Note: the PDK is modified. The flow below ran on ASAP7 with modified .lib files, in which the cells' delays, pin capacitances and power were randomly rescaled. The results are therefore not those of the original ASAP7. The other PDK files (.lef, .gds, wire RC) are unchanged.

### config.mk
export PLATFORM = asap7
export DESIGN_NAME = traffic_phase_fsm
export DESIGN_NICKNAME = d
export VERILOG_FILES = /design/src/rtl/traffic_phase_fsm.sv
export SDC_FILE = /design/constraint.sdc
export NUM_CORES = 1
export LEC_CHECK = 0
export BC_NLDM_LIB_FILES = /design/modified/asap7sc7p5t_AO_RVT_FF_nldm_211120.lib /design/modified/asap7sc7p5t_INVBUF_RVT_FF_nldm_220122.lib /design/modified/asap7sc7p5t_OA_RVT_FF_nldm_211120.lib /design/modified/asap7sc7p5t_SIMPLE_RVT_FF_nldm_211120.lib /design/modified/asap7sc7p5t_SEQ_RVT_FF_nldm_220123.lib
export BUFFER_PORTS_ARGS = -buffer_cell BUFx2_ASAP7_75t_R
export CAP_MARGIN = 5
export CORE_UTILIZATION = 59
export CORNER = BC
export CTS_CLUSTER_DIAMETER = 5
export DETAILED_ROUTE_END_ITERATION = 16
export PLACE_DENSITY = 0.86
export SETUP_SLACK_MARGIN = 40.0
export SKIP_CTS_REPAIR_TIMING = 1
export SYNTH_ARGS = -nofsm -noshare
export SYNTH_HDL_FRONTEND = slang
export SYNTH_SLANG_ARGS = --single-unit
export TNS_END_PERCENT = 1
### constraint.sdc
# times in ps, capacitances in fF
create_clock -name clk -period 310 [get_ports clk]
set_input_delay 62 -clock clk [delete_from_list [all_inputs] [get_ports clk]]
set_output_delay 62 -clock clk [all_outputs]
set_load 3 [all_outputs]
### src/rtl/traffic_phase_fsm.sv
// traffic_phase_fsm: four-way round-robin lamp sequencer with car skipping and emergency pre-empt
module traffic_phase_fsm #(
    parameter int GREEN_SEC  = 10,
    parameter int YELLOW_SEC = 3,
    parameter int ALLRED_SEC = 1,
    parameter int CNT_W      = 8
) (
    input  logic             clk,
    input  logic             rst,
    input  logic             clk_1hz,
    input  logic [3:0]       car_present,
    input  logic             emerg,
    output logic [11:0]      lights,
    output logic [1:0]       active_dir,
    output logic [1:0]       phase,
    output logic [CNT_W-1:0] sec_left
);
    typedef enum logic [1:0] {ALLRED = 2'd0, GREEN = 2'd1, YELLOW = 2'd2} state_t;
    state_t           state, state_n;
    logic [1:0]       dir_n, pick, idx;
    logic [CNT_W-1:0] sec_n;
    logic [11:0]      lights_n;
    logic             clk_1hz_d, hi_at_rst, tick, last;
    // hi_at_rst masks the level that was already high when reset released
    assign tick  = clk_1hz & ~clk_1hz_d & ~hi_at_rst;
    assign last  = sec_left == CNT_W'(1);
    assign phase = state;
    // first waiting approach after the current one; plain round-robin if none wait
    always_comb begin
        pick = active_dir + 2'd1;
        idx  = '0;
        for (int i = 4; i >= 1; i--) begin
            idx = active_dir + 2'(i);
            if (car_present[idx]) pick = idx;
        end
    end
    // next state, countdown and lamp decode
    always_comb begin
        state_n = state;
        dir_n   = active_dir;
        sec_n   = sec_left;
        if (state == GREEN && emerg) begin
            state_n = YELLOW;
            sec_n   = CNT_W'(YELLOW_SEC);
        end else if (tick && !last) begin
            sec_n = sec_left - CNT_W'(1);
        end else if (tick) begin
            unique case (state)
                GREEN: begin
                    state_n = YELLOW;
                    sec_n   = CNT_W'(YELLOW_SEC);
                end
                YELLOW: begin
                    state_n = ALLRED;
                    sec_n   = CNT_W'(ALLRED_SEC);
                end
                default: begin
                    state_n = emerg ? ALLRED : GREEN;
                    sec_n   = emerg ? CNT_W'(ALLRED_SEC) : CNT_W'(GREEN_SEC);
                    dir_n   = emerg ? active_dir : pick;
                end
            endcase
        end
        lights_n = {4{3'b100}};
        if (state_n != ALLRED) lights_n[3*dir_n +: 3] = (state_n == GREEN) ? 3'b001 : 3'b010;
    end
    // state register; reset forces all-red with the clearance count loaded
    always_ff @(posedge clk) begin
        if (rst) begin
            state      <= ALLRED;
            active_dir <= 2'd3;
            sec_left   <= CNT_W'(ALLRED_SEC);
            lights     <= 12'b100_100_100_100;
            clk_1hz_d  <= 1'b0;
            hi_at_rst  <= clk_1hz;
        end else begin
            state      <= state_n;
            active_dir <= dir_n;
            sec_left   <= sec_n;
            lights     <= lights_n;
            clk_1hz_d  <= clk_1hz;
            hi_at_rst  <= hi_at_rst & clk_1hz;
        end
    end
endmodule

### asap7_excerpts/config.mk
# From asap7/config.mk (excerpt)
# The design's config.mk overrides what is set with ?=.
export DONT_USE_CELLS          = *x1p*_ASAP7* *xp*_ASAP7*
export DONT_USE_CELLS          += SDF* ICG*
export IO_PLACER_H             ?= M4
export IO_PLACER_V             ?= M5
export PLACE_DENSITY ?= 0.60
export MIN_ROUTING_LAYER       ?= M2
export MIN_CLK_ROUTING_LAYER   ?= M4
export MAX_ROUTING_LAYER       ?= M7
### asap7_excerpts/tech.lef
# From asap7/lef/asap7_tech_1x_201209.lef (excerpt)
LAYER M1
  TYPE ROUTING ;
  DIRECTION VERTICAL ;
  PITCH 0.036 ;
  WIDTH 0.018 ;
END M1
LAYER M2
  TYPE ROUTING ;
  DIRECTION HORIZONTAL ;
  WIDTH 0.018 ;
  PITCH 0.045 0.036 ;
END M2
LAYER M3
  TYPE ROUTING ;
  DIRECTION VERTICAL ;
  PITCH 0.036 ;
  WIDTH 0.018 ;
END M3
LAYER M4
  TYPE ROUTING ;
  DIRECTION HORIZONTAL ;
  PITCH 0.048 ;
  WIDTH 0.024 ;
END M4
LAYER M5
  TYPE ROUTING ;
  DIRECTION VERTICAL ;
  PITCH 0.048 ;
  WIDTH 0.024 ;
END M5
LAYER M6
  TYPE ROUTING ;
  DIRECTION HORIZONTAL ;
  PITCH 0.064 ;
  WIDTH 0.032 ;
END M6
LAYER M7
  TYPE ROUTING ;
  DIRECTION VERTICAL ;
  PITCH 0.064 ;
  WIDTH 0.032 ;
  TYPE ROUTING ;
  DIRECTION VERTICAL ;
END M7
# From asap7/lef/asap7sc7p5t_28_R_1x_220121a.lef (excerpt)
SITE asap7sc7p5t
  CLASS CORE ;
  SIZE 0.054 BY 0.270 ;
END asap7sc7p5t
### asap7_excerpts/setRC.tcl
# From asap7/setRC.tcl (excerpt)
# Resistance in kohm and capacitance in fF, per um of wire. Final timing uses extracted values instead.
set_layer_rc -layer M2 -resistance 4.62311E-02 -capacitance 1.84542E-01
set_layer_rc -layer M3 -resistance 3.63251E-02 -capacitance 1.53955E-01
set_layer_rc -layer M4 -resistance 2.03083E-02 -capacitance 1.89434E-01
set_layer_rc -layer M5 -resistance 1.93005E-02 -capacitance 1.71593E-01
set_layer_rc -layer M6 -resistance 1.18619E-02 -capacitance 1.76146E-01
set_layer_rc -layer M7 -resistance 1.25311E-02 -capacitance 1.47030E-01
set_wire_rc -signal -resistance 3.23151E-02 -capacitance 1.73323E-01
set_wire_rc -clock -resistance 5.13971E-02 -capacitance 1.44549E-01
### asap7_excerpts/modified/cells.lib
/* Modified .lib (not the original ASAP7 values) */
/* Excerpt of the modified library that the flow read. It holds, for a selection of cell families,
   the type with the most total area after synthesis of run 1. It also covers part of the worst
   setup path after synthesis of run 1. Delay tables are given for some arcs of that path, cut to
   the rows and columns near its slews and loads. Where several tables fit an arc's edges, the
   slowest sets its delay; tables that set no delay on this path are left out. Further tables are
   examples, with their first few index points only. All files have the units and conditions of the
   first. Everything else is left out. */
/* /design/modified/asap7sc7p5t_AO_RVT_FF_nldm_211120.lib (modified) */
library (asap7sc7p5t_AO_RVT_FF_nldm_211120) {
  delay_model : table_lookup;
  capacitive_load_unit (1,ff);
  leakage_power_unit : "1pW";
  time_unit : "1ps";
  voltage_unit : "1V";
  nom_voltage : 0.77;
  lu_table_template (delay_template_7x7_x1) {
    variable_1 : input_net_transition;
    variable_2 : total_output_net_capacitance;
  }
  cell (AO21x1_ASAP7_75t_R) {
    area : 0.08748;
    leakage_power () {
      value : 132.864;
    }
    pin (Y) {
      direction : output;
      function : "(A1 * A2) + (B)";
    }
    pin (A1) {
      direction : input;
      capacitance : 0.713009;
    }
    pin (A2) {
      direction : input;
      capacitance : 0.729299;
    }
    pin (B) {
      direction : input;
      capacitance : 0.729632;
    }
  }
  cell (AO21x2_ASAP7_75t_R) {
    area : 0.10206;
    pin (Y) {
      direction : output;
      function : "(A1 * A2) + (B)";
      timing () {
        related_pin : "A2";
        timing_sense : positive_unate;
        timing_type : combinational;
        cell_rise (delay_template_7x7_x1) {
          index_1 ("20, 40");
          index_2 ("2.88, 5.76");
          values ( \
            "16.0566, 19.2822", \
            "18.8715, 22.1663" \
          );
        }
      }
    }
    pin (A1) {
      direction : input;
      capacitance : 0.71258;
    }
    pin (A2) {
      direction : input;
      capacitance : 0.730892;
    }
    pin (B) {
      direction : input;
      capacitance : 0.731183;
    }
  }
}
/* /design/modified/asap7sc7p5t_INVBUF_RVT_FF_nldm_220122.lib (modified) */
library (asap7sc7p5t_INVBUF_RVT_FF_nldm_211120) {
  lu_table_template (delay_template_7x7_x1) {
    variable_1 : input_net_transition;
    variable_2 : total_output_net_capacitance;
  }
  power_lut_template (power_template_7x7_x1) {
    variable_1 : input_transition_time;
    variable_2 : total_output_net_capacitance;
  }
  cell (BUFx2_ASAP7_75t_R) {
    area : 0.0729;
    leakage_power () {
      value : 158.301;
    }
    pin (Y) {
      direction : output;
      function : "A";
      timing () {
        related_pin : "A";
        timing_sense : positive_unate;
        timing_type : combinational;
        cell_rise (delay_template_7x7_x1) {
          index_1 ("5, 10, 20");
          index_2 ("1.44, 2.88, 5.76");
          values ( \
            "8.59811, 10.1477, 12.8954", \
            "9.63125, 11.1769, 13.9263", \
            "11.4622, 12.9981, 15.7406" \
          );
        }
      }
    }
    pin (A) {
      direction : input;
      capacitance : 0.784777;
    }
  }
  cell (INVx1_ASAP7_75t_R) {
    area : 0.04374;
    leakage_power () {
      value : 56.0999;
    }
    pin (Y) {
      direction : output;
      function : "!A";
      timing () {
        related_pin : "A";
        timing_sense : negative_unate;
        timing_type : combinational;
        cell_rise (delay_template_7x7_x1) {
          index_1 ("5, 10, 20");
          index_2 ("0.72, 1.44");
          values ( \
            "4.27289, 5.8976", \
            "5.48885, 7.2811", \
            "7.20966, 9.59032" \
          );
        }
      }
      internal_power () {
        related_pin : "A";
        rise_power (power_template_7x7_x1) {
          index_1 ("5, 10");
          index_2 ("0.72, 1.44, 2.88");
          values ( \
            "0.173287, 0.178469, 0.182722", \
            "0.166845, 0.169964, 0.173121" \
          );
        }
      }
    }
    pin (A) {
      direction : input;
      capacitance : 0.943528;
    }
  }
}
/* /design/modified/asap7sc7p5t_OA_RVT_FF_nldm_211120.lib (modified) */
library (asap7sc7p5t_OA_RVT_FF_nldm_211120) {
  lu_table_template (delay_template_7x7_x1) {
    variable_1 : input_net_transition;
    variable_2 : total_output_net_capacitance;
  }
  cell (OA21x2_ASAP7_75t_R) {
    area : 0.10206;
    leakage_power () {
      value : 245.074;
    }
    pin (Y) {
      direction : output;
      function : "(A1 * B) + (A2 * B)";
      timing () {
        related_pin : "B";
        timing_sense : positive_unate;
        timing_type : combinational;
        when : "(A1 * !A2)";
        cell_rise (delay_template_7x7_x1) {
          index_1 ("5, 10, 20, 40");
          index_2 ("1.44, 2.88, 5.76, 11.52");
          values ( \
            "14.2741, 16.5189, 20.3722, 27.3739", \
            "15.0821, 17.3254, 21.179, 28.1862", \
            "16.6598, 18.9, 22.7566, 29.7636", \
            "19.1074, 21.4061, 25.3202, 32.4012" \
          );
        }
      }
    }
    pin (A1) {
      direction : input;
      capacitance : 0.884251;
    }
    pin (A2) {
      direction : input;
      capacitance : 0.927341;
    }
    pin (B) {
      direction : input;
      capacitance : 0.909939;
    }
  }
}
/* /design/modified/asap7sc7p5t_SIMPLE_RVT_FF_nldm_211120.lib (modified) */
library (asap7sc7p5t_SIMPLE_RVT_FF_nldm_250407) {
  lu_table_template (delay_template_7x7) {
    variable_1 : input_net_transition;
    variable_2 : total_output_net_capacitance;
  }
  power_lut_template (power_template_7x7) {
    variable_1 : input_transition_time;
    variable_2 : total_output_net_capacitance;
  }
  cell (AND2x2_ASAP7_75t_R) {
    area : 0.08748;
    cell_leakage_power : 191.004;
    leakage_power () {
      value : 191.004;
    }
    pin (Y) {
      direction : output;
      function : "(A * B)";
    }
    pin (A) {
      direction : input;
      capacitance : 0.780427;
    }
    pin (B) {
      direction : input;
      capacitance : 0.796275;
    }
  }
  cell (AND3x2_ASAP7_75t_R) {
    area : 0.10206;
    pin (Y) {
      direction : output;
      function : "(A * B * C)";
      timing () {
        related_pin : "B";
        timing_sense : positive_unate;
        timing_type : combinational;
        cell_rise (delay_template_7x7) {
          index_1 ("10, 20, 40");
          index_2 ("1.44, 2.88");
          values ( \
            "21.6757, 24.6345", \
            "23.6968, 26.655", \
            "27.0448, 30.0606" \
          );
        }
      }
    }
    pin (A) {
      direction : input;
      capacitance : 0.902694;
    }
    pin (B) {
      direction : input;
      capacitance : 0.845022;
    }
    pin (C) {
      direction : input;
      capacitance : 0.890815;
    }
  }
  cell (AND3x4_ASAP7_75t_R) {
    area : 0.20412;
    pin (Y) {
      direction : output;
      function : "(A * B * C)";
      timing () {
        related_pin : "C";
        timing_sense : positive_unate;
        timing_type : combinational;
        cell_rise (delay_template_7x7) {
          index_1 ("5, 10, 20");
          index_2 ("2.88, 5.76");
          values ( \
            "21.0017, 23.9845", \
            "21.8745, 24.8578", \
            "23.306, 26.2861" \
          );
        }
      }
    }
    pin (A) {
      direction : input;
      capacitance : 1.49766;
    }
    pin (B) {
      direction : input;
      capacitance : 1.43618;
    }
    pin (C) {
      direction : input;
      capacitance : 1.48514;
    }
  }
  cell (AND5x2_ASAP7_75t_R) {
    area : 0.2916;
    pin (Y) {
      direction : output;
      function : "(A * B * C * D * E)";
      timing () {
        related_pin : "E";
        timing_sense : positive_unate;
        timing_type : combinational;
        cell_rise (delay_template_7x7) {
          index_1 ("10, 20");
          index_2 ("5.76, 11.52");
          values ( \
            "37.0848, 46.2659", \
            "38.3296, 47.5104" \
          );
        }
      }
    }
    pin (A) {
      direction : input;
      capacitance : 1.49955;
    }
    pin (B) {
      direction : input;
      capacitance : 1.43327;
    }
    pin (C) {
      direction : input;
      capacitance : 1.47714;
    }
    pin (D) {
      direction : input;
      capacitance : 1.43118;
    }
    pin (E) {
      direction : input;
      capacitance : 1.41501;
    }
  }
  cell (MAJx2_ASAP7_75t_R) {
    area : 0.13122;
    cell_leakage_power : 236.966;
    leakage_power () {
      value : 236.966;
    }
    pin (Y) {
      direction : output;
      function : "(A * B) + (A * C) + (B * C)";
      timing () {
        related_pin : "A";
        timing_sense : positive_unate;
        timing_type : combinational;
        cell_rise (delay_template_7x7) {
          index_1 ("5, 10, 20");
          index_2 ("1.44, 2.88, 5.76");
          values ( \
            "15.4061, 17.7897, 21.8672", \
            "16.7451, 19.125, 23.1926", \
            "19.3938, 21.7666, 25.8247" \
          );
        }
      }
    }
    pin (A) {
      direction : input;
      capacitance : 0.792107;
    }
    pin (B) {
      direction : input;
      capacitance : 1.50084;
    }
    pin (C) {
      direction : input;
      capacitance : 1.29247;
    }
  }
  cell (NAND2x1_ASAP7_75t_R) {
    area : 0.08748;
    cell_leakage_power : 123.409;
    leakage_power () {
      value : 123.409;
    }
    pin (Y) {
      direction : output;
      function : "(!A) + (!B)";
      timing () {
        related_pin : "A";
        timing_sense : negative_unate;
        timing_type : combinational;
        cell_rise (delay_template_7x7) {
          index_1 ("5, 10, 20");
          index_2 ("0.72, 1.44, 2.88");
          values ( \
            "5.11826, 6.43975, 9.00854", \
            "6.20003, 7.52941, 10.1157", \
            "8.11424, 9.69599, 12.3842" \
          );
        }
      }
    }
    pin (A) {
      direction : input;
      capacitance : 1.45662;
    }
    pin (B) {
      direction : input;
      capacitance : 1.45874;
    }
  }
  cell (NOR2x1_ASAP7_75t_R) {
    area : 0.08748;
    cell_leakage_power : 105.508;
    leakage_power () {
      value : 105.508;
    }
    pin (Y) {
      direction : output;
      function : "(!A * !B)";
      timing () {
        related_pin : "A";
        timing_sense : negative_unate;
        timing_type : combinational;
        cell_rise (delay_template_7x7) {
          index_1 ("5, 10");
          index_2 ("0.72, 1.44");
          values ( \
            "6.72714, 8.60009", \
            "7.93548, 9.86821" \
          );
        }
      }
    }
    pin (A) {
      direction : input;
      capacitance : 1.28554;
    }
    pin (B) {
      direction : input;
      capacitance : 1.30294;
    }
  }
  cell (OR3x1_ASAP7_75t_R) {
    area : 0.08748;
    cell_leakage_power : 90.2803;
    leakage_power () {
      value : 90.2803;
    }
    pin (Y) {
      direction : output;
      function : "(A) + (B) + (C)";
      timing () {
        related_pin : "A";
        timing_sense : positive_unate;
        timing_type : combinational;
        cell_rise (delay_template_7x7) {
          index_1 ("5, 10, 20");
          index_2 ("0.72, 1.44, 2.88");
          values ( \
            "6.19103, 7.48098, 9.8988", \
            "7.06316, 8.35475, 10.7772", \
            "8.25443, 9.56462, 12.0202" \
          );
        }
      }
    }
    pin (A) {
      direction : input;
      capacitance : 0.673306;
    }
    pin (B) {
      direction : input;
      capacitance : 0.631583;
    }
    pin (C) {
      direction : input;
      capacitance : 0.665656;
    }
  }
  cell (XNOR2x2_ASAP7_75t_R) {
    area : 0.16038;
    cell_leakage_power : 328.797;
    leakage_power () {
      value : 328.797;
    }
    pin (Y) {
      direction : output;
      function : "(A * B) + (!A * !B)";
      timing () {
        related_pin : "A";
        timing_sense : non_unate;
        timing_type : combinational;
        cell_rise (delay_template_7x7) {
          index_1 ("5, 10");
          index_2 ("1.44, 2.88, 5.76");
          values ( \
            "12.6485, 14.0316, 16.5148", \
            "13.3533, 14.7397, 17.2204" \
          );
        }
      }
      internal_power () {
        related_pin : "B";
        rise_power (power_template_7x7) {
          index_1 ("5, 10");
          index_2 ("1.44, 2.88, 5.76");
          values ( \
            "1.58876, 1.61384, 1.63511", \
            "1.57358, 1.59716, 1.61974" \
          );
        }
      }
    }
    pin (A) {
      direction : input;
      capacitance : 1.158;
    }
    pin (B) {
      direction : input;
      capacitance : 1.08534;
    }
  }
}
/* /design/modified/asap7sc7p5t_SEQ_RVT_FF_nldm_220123.lib (modified) */
library (asap7sc7p5t_SEQ_RVT_FF_nldm_220123) {
  lu_table_template (delay_template_7x7) {
    variable_1 : input_net_transition;
    variable_2 : total_output_net_capacitance;
  }
  power_lut_template (passive_power_template_7x1) {
    variable_1 : input_transition_time;
  }
  cell (DFFHQNx1_ASAP7_75t_R) {
    area : 0.2916;
    leakage_power () {
      value : 239.61;
    }
    pin (QN) {
      direction : output;
      function : "IQN";
      timing () {
        related_pin : "CLK";
        timing_sense : non_unate;
        timing_type : rising_edge;
        cell_rise (delay_template_7x7) {
          index_1 ("5, 10, 20");
          index_2 ("0.72, 1.44, 2.88");
          values ( \
            "19.2403, 21.1391, 24.2438", \
            "20.1368, 22.013, 25.1212", \
            "21.5983, 23.4982, 26.6023" \
          );
        }
      }
    }
    pin (CLK) {
      direction : input;
      capacitance : 0.553331;
      internal_power () {
        when : "(!D * !QN)";
        fall_power (passive_power_template_7x1) {
          index_1 ("5, 10, 20");
          values ( \
            "1.05841, 1.04987, 1.04226" \
          );
        }
      }
    }
    pin (D) {
      direction : input;
      capacitance : 0.658631;
    }
    ff (IQN,IQNN) {
      clocked_on : "CLK";
      next_state : "!D";
    }
  }
}
The following results are with the modified .lib, not the original.
=== Cells and area after synthesis of run 1, for the excerpt's cell types ===
{| class="wikitable"
|+ Cells by type
! cell !! count !! area (µm²)
|-
| DFFHQNx1 || 26 || 7.582
|-
| INVx1 || 31 || 1.356
|-
| XNOR2x2 || 8 || 1.283
|-
| NAND2x1 || 10 || 0.875
|-
| OA21x2 || 8 || 0.816
|-
| AND2x2 || 8 || 0.700
|-
| AND3x4 || 3 || 0.612
|-
| AO21x1 || 6 || 0.525
|-
| NOR2x1 || 5 || 0.437
|-
| AND3x2 || 4 || 0.408
|-
| OR3x1 || 4 || 0.350
|-
| AND5x2 || 1 || 0.292
|-
| BUFx2 || 2 || 0.146
|-
| MAJx2 || 1 || 0.131
|-
| AO21x2 || 1 || 0.102
|-
| other types (14) || 32 || 3.762
|-
| all cells || 150 || 19.377
|}

=== Worst setup path after synthesis of run 1, arc by arc ===
OpenSTA, ideal clock, no wires.

* Path type: input to register
* Arrival at the input port: 62.0 ps

{| class="wikitable"
|+ Arc by arc
! cell !! arc !! transitions !! input transition (ps) !! output load (fF) !! cell delay (ps)
|-
| AND3x4 || C->Y || rise->rise || 0.0 || 5.01 || 22.3
|-
| AND5x2 || E->Y || rise->rise || 13.9 || 6.08 || 38.1
|-
| AO21x2 || A2->Y || rise->rise || 26.2 || 2.88 || 16.9
|-
| OA21x2 || B->Y || rise->rise || 9.7 || 2.37 || 16.5
|-
| OA21x2 || B->Y || rise->rise || 10.2 || 6.29 || 21.9
|-
| AND3x2 || B->Y || rise->rise || 20.0 || 0.66 || 22.1
|}

* Arrival time: 199.8 ps
* Data required time: 301.3 ps
* Setup slack: 101.6 ps

The following results are with the modified .lib, not the original.
==> results of run 1 <==
==> state kept, by name, summed over array words and instances (netlist names) <==
name	count
sec_left	8
active_dir	2
lights	12
hi_at_rst	1
phase	2
clk_1hz_d	1
==> Yosys cell counts, types with 3 or more instances <==
library cell   n  area (um2)
AND3x4         3      0.6124
NAND3x1        4      0.6415
INVx1         31       1.356
NAND2x1       10      0.8748
NOR2x1         5      0.4374
XNOR2x2        8       1.283
AO221x1        3      0.4374
AOI21x1        4      0.4666
AO21x1         6      0.5249
OR3x1          4      0.3499
AND3x1         8      0.6998
OA21x2         8      0.8165
DFFHQNx1      26       7.582
AND2x2         8      0.6998
AND3x2         4      0.4082
==> report_power, final <==
| part | total [W] | switching [W] | internal (W) |
|---|---|---|---|
| registers | 0.000206 | 0.0000101 | 0.000196 |
| clock network | 0.0000637 | 0.0000417 | 0.0000220 |
| logic | 0.0000957 | 0.0000482 | 0.0000475 |
==> layout make-up <==
class,instances,share of cell area [%]
Multi-Input combinational cell,91,44.88
Sequential cell,26,33.06
Timing Repair Buffer,31,9.854
Inverter,31,5.912
Tap cell,40,5.086
Clock buffer,3,0.9536
Clock inverter,1,0.2543
==> worst max-delay path by stage <==
stage | start | endpoint | slack (ps)
floorplan | clk_1hz | lights[0] | 102
global placement | clk_1hz | lights[4] | 86
detailed placement | clk_1hz | lights[0] | 83
CTS | clk_1hz | lights[0] | 111
global route | clk_1hz | lights[4] | 109
finish | clk_1hz | lights[0] | 110
==> worst max-delay path: stages <==
cell	delay (ps)
BUFx2	11
AND3x4	25
AND5x2	39
AO21x2	18
OA21x2	17
OA21x2	22
AND3x2	23
==> cells by family (layout without fill, tap and decap cells) <==
kind of cell | count (synthesis) | in the layout | share of synthesized area, %
xor gates and xnor gates | 9 | 9 | 7.449
adders and majority gates | 1 | 1 | 0.6772
AOI/OAI and AO/OA | 27 | 27 | 15.27
buffers and inverters | 33 | 66 | 7.750
and+or+nand+nor | 54 | 54 | 29.72
DFF | 26 | 26 | 39.13
==> per-stage QoR <==
| stage | setup slack [ps] | total power [W] | std cells | area [um2] |
|---|---|---|---|---|
| floorplan | 101.6 | 0.0002904 | 150 | 19.38 |
| detailed placement | 82.69 | 0.0003090 | 219 | 22.66 |
| global placement | 85.57 | 0.0003075 | 219 | 22.66 |
| finish | 110.2 | 0.0003654 | 223 | 22.93 |
| CTS | 111.5 | 0.0003658 | 223 | 22.93 |
| global route | 109.1 | 0.0003720 | 223 | 22.93 |
==> per-layer routing <==
metal  routed length (um)  up-vias  share of wire (%)  GRT usage [%]
M1                      -      559                  -              -
M5                     13        0                4.1          3.147
M7                      0        -                  0              0
M4                     32       19                 10          2.663
M6                      0        0                  0              0
M2                    121      726                 38          15.33
M3                    153       73                 48          12.94
==> run summary, run 1 <==
- **share of cells above drive strength 1** 40.44%
- **starting utilization of the core area** 63.29%
- **Min-Delay Startpoint** hi_at_rst
- **storage element area** 7.582 um2
- **FFs w/ async S/R, synth** 0%
- **clock-pin slew on the worst setup and hold paths** 23 ps
- **Max IR drop VDD** 8901 uV
- **aggregate routed wire length** 320 um
- **Pwr Density** 15,930 nW/um2
- **RSZ-0062 raised after global routing** no
- **sum of negative setup slack** 0 ps
- **post-detailed-route wirelength per cell** 1.435 um
- **root cell of the clock tree** BUFx2
- **htree depth** 1
- **worst clock skew** 2.788 ps
- **type of the worst setup path** primary input to flip-flop
- **starting DRC count in detailed routing** 40
- **Post-Synthesis Cells** 150
- **final period utilization** 64.45%
- **total nets after synthesis** 158
- **via count of the first global-routing pass** 1,286
- **multi-input combinational cell area** 10.29 um2
- **number of cells on the worst hold path** 2
- **final number of hold-violating endpoints** 0
- **DR DRC count** 0
- **Avg Cell Area, Syn** 0.1292 um2
- **Filler cells** 166
- **die area** 59.75 um2
- **share of synthesized area occupied by flip-flops and latches** 39.13%
- **HPWL after DPL** 262.2 um
- **final-layout worst hold slack** 40.08 ps
- **Total Routing Usage GR** 6.923%
- **clock tree from TritonCTS** built
- **largest net degree at the start of global routing** 16
- **number of nets with antenna violations after detailed routing** 0
- **highest achievable clock rate** 5005 MHz
- **synthesized cell area** 19.38 um2
- **Top FF cell, synth** DFFHQNx1
- **max-slew violation total from the final report** 0
- **Maximum Capacitance Violations** 0
- **peak fanout along the critical path** 6
- **Period minus WS final** 199.8 ps
- **relative max-transition margin** 85.71%
- **number of warnings issued by yosys** 1
- **final core utilization** 74.90%
- **number of buffers on the longest clock path** 2
- **category of the worst setup path capture point** flip-flop
- **number of distinct standard cells referenced by the synthesized netlist** 29
- **Setup violations, final** 0
- **clock latency reported for the late side of the worst-skew pair** 27 ps
- **class of the most critical hold timing path** flip-flop to flip-flop
- **cell leakage power** 27.11 nW
- **global-route wire length before repair** 540 um
- **most common cell after layout, fill and taps aside** BUFx2
- **total iterations of the first detailed-routing run** 2
- **count of pins on the block boundary** 32
- **last weighted congestion value of the routability-driven placer** 0.5151
- **horizontal extent of the die** 7.730 um
- **detailed-route via count** 1,377
- **Critical Path AT** 221 ps
- **core box area** 30.62 um2
- **clk sink count** 26
- **via density per instance** 6.175
- **die height** 7.730 um
- **area growth from synthesis to layout** 18.36%
- **critical register-to-register path endpoint** lights[0]
- **slew at the pin closest to its max-slew limit** 45.73 ps
- **top library cells by usage in the layout, fill and taps aside** 34 x BUFx2, 31 x INVx1, 26 x DFFHQNx1, 10 x NAND2x1
- **number of buffers inserted during clock tree synthesis** 3
- **required time at the endpoint of the critical path** 331 ps
- **Rows** 20
- **number of register bits inferred by synthesis** 26
- **result of the run** finished, final reports clean
- **terminating pin of the worst hold path** hi_at_rst
- **Net count, final** 192
- **I/O Buffers** 31
- **minimum setup slack among reg-to-reg paths** 120 ps
- **kind of launch point of the worst setup path** primary input
- **GR Overflow Total** 0
- **launch instance of the worst register-to-register path** sec_left[2]
- **diodes inserted** 0
- **R2R depth** 6
Note: power is estimated with default switching activity, not from simulation.
==> run 2, diff against run 1 <==
CORE_UTILIZATION = 49   (was 59)
PLACE_DENSITY = 0.77   (was 0.86)
clock period = 180 ps   (was 310 ps; I/O delays follow)
The following results are with the modified .lib, not the original.
==> run 2 against run 1 <==
Die area rose by 15%. Register-to-register slack worse by 100 ps. Setup slack worse by 94 ps. Wire length rose by 8.8%. Flip-flop and latch count unchanged. Core utilization fell by 7.1 points. Via count is 6.0% higher. Largest cell class unchanged. Non-clock buffer count is 22 higher. Clock power grew 73%. Largest power group unchanged. Final area increased by 9.0%. First-iteration DRC count fell by 15%. Combinational power up 110%.
==> run summary, run 2 (synthesized netlist as in run 1, its figures left out) <==
- **result of the run** finished, final reports clean
- **combinational share of power** 30.6%
- **clock latency reported for the late side of the worst-skew pair** 26 ps
- **starting utilization of the core area** 52.53%
- **switching portion of total power** 26.88%
- **Finished Cell Area** 25.00 um2
- **share of cells above drive strength 1** 47.80%
- **worst path cell trace** AND3x4 -> AND5x2 -> AND4x2 -> XNOR2x2 -> AND4x1
- **power share of the clock group** 16.6%
- **Maximum Capacitance Violations** 0
- **die area** 68.69 um2
- **most common cell after layout, fill and taps aside** BUFx2
- **number of cells on the worst hold path** 2
- **Critical Path AT** 184 ps
- **count of pins on the block boundary** 32
- **via count of the first global-routing pass** 1,379
- **required time at the endpoint of the critical path** 201 ps
- **core box area** 36.89 um2
- **diodes inserted** 0
- **Total Routing Usage GR** 6.547%
- **largest registers in the final layout** lights: 12 flops, sec_left: 8 flops
- **number of nets with antenna violations after detailed routing** 0
- **top library cells by usage in the layout, fill and taps aside** 34 x BUFx2, 31 x INVx1, 24 x DFFHQNx1, 22 x BUFx3, 10 x NAND2x1
- **Post-DP Area** 24.28 um2
- **flip-flop count of the largest register, all copies and words added** 12
- **clock-pin slew on the worst setup and hold paths** 23 ps
- **final number of hold-violating endpoints** 0
- **final period utilization** 90.82%
- **number of buffers inserted during clock tree synthesis** 3
- **category of the worst setup path capture point** flip-flop
- **Worst path max stage delay** 34 ps
- **detailed-route via count** 1,460
- **final-layout worst hold slack** 25.98 ps
- **Max IR drop VDD** 7586 uV
- **die height** 8.288 um
- **highest achievable clock rate** 6117 MHz
- **aggregate routed wire length** 348 um
- **post-detailed-route wirelength per cell** 1.398 um
- **total iterations of the first detailed-routing run** 2
- **Reg power frac** 52.8%
- **Setup violations, final** 0
- **Reg with most FFs** lights
- **RSZ-0062 raised after global routing** yes
- **final setup margin** 16.52 ps
- **number of buffers on the longest clock path** 2
- **horizontal extent of the die** 8.288 um
- **global-route wire length before repair** 573 um
- **Pwr Density** 26,500 nW/um2
- **max-slew violation total from the final report** 0
- **class of the most critical hold timing path** primary input to flip-flop
- **peak fanout along the critical path** 6
- **worst clock skew** 2.427 ps
- **Total Power** 0.0006626 W
- **clock tree from TritonCTS** built
- **DR DRC count** 0
- **slowest cell on the critical path** AND5x2
- **Rows** 22
- **htree depth** 1
- **GR Overflow Total** 0
- **last weighted congestion value of the routability-driven placer** 0.4988
- **slew at the pin closest to its max-slew limit** 34.40 ps
- **cell leakage power** 31.42 nW
- **I/O Buffers** 31
- **R2R depth** 5
- **sum of negative setup slack** 0 ps
- **clk sink count** 26
- **relative max-transition margin** 89.25%
- **Period minus WS final** 163.5 ps
- **starting DRC count in detailed routing** 34
- **largest net degree at the start of global routing** 16
- **net switching power** 0.0001781 W
- **cell internal pwr** 0.0004844 W
- **area growth from synthesis to layout** 29.04%
- **Net count, final** 214
- **kind of launch point of the worst setup path** flip-flop
- **HPWL after DPL** 288.5 um
- **root cell of the clock tree** BUFx2
- **type of the worst setup path** flip-flop to flip-flop
- **via density per instance** 5.863
- **pre-CTS worst setup slack** -3.240 ps
## run 2: path summary, 6_finish.rpt
check              startpoint           to  slack [ps]
setup / recovery    hi_at_rst    lights[9]          17
hold / removal            rst    hi_at_rst          26
setup reg to reg    hi_at_rst    lights[9]          17
hold reg to reg   sec_left[0]  sec_left[0]          42
## run 2: stage by stage
| step | util (%) | std cells |
|---|---|---|
| after floorplan | - | 150 |
| after global placement | 65.81 | 240 |
| after detailed placement | 65.81 | 240 |
| after CTS | 66.56 | 244 |
| after global routing | 67.79 | 249 |
| final | 67.79 | 249 |
## run 2: area by class of cell
class                      instances  area [um2]
clock buffer                       3      0.2187
clock inverter                     1     0.05832
fill                             203       11.88
inverter                          31       1.356
multi-input combinational         91       10.29
sequential                        26       7.611
tap                               44       1.283
timing repair buffer              53       4.184
## run 2: power groups by stage
stage	Clock [W]	Combinational, W	Sequential [W]
global placement	0	0.000192	0.000363
detailed placement	0	0.000194	0.000363
floorplan	0	0.000135	0.000365
CTS	0.000111	0.000194	0.000350
finish	0.000110	0.000203	0.000350
global route	0.000117	0.000209	0.000351
## run 2: metal layers
metal	GRT usage (%)	wire length, um	vias up	part of all wire, %
M5	2.875	15	0	4.3
M1	-	-	603	-
M3	13.84	173	76	50
M6	0	0	0	0
M7	0	0	-	0
M4	1.645	29	21	8.3
M2	13.48	129	760	37
## run 2: critical path: cells and delay by family (launching register included)
family / cells / cell delay (ps)
simple gates: 4 / 111
flops: 1 / 27
xor+xnor: 1 / 18
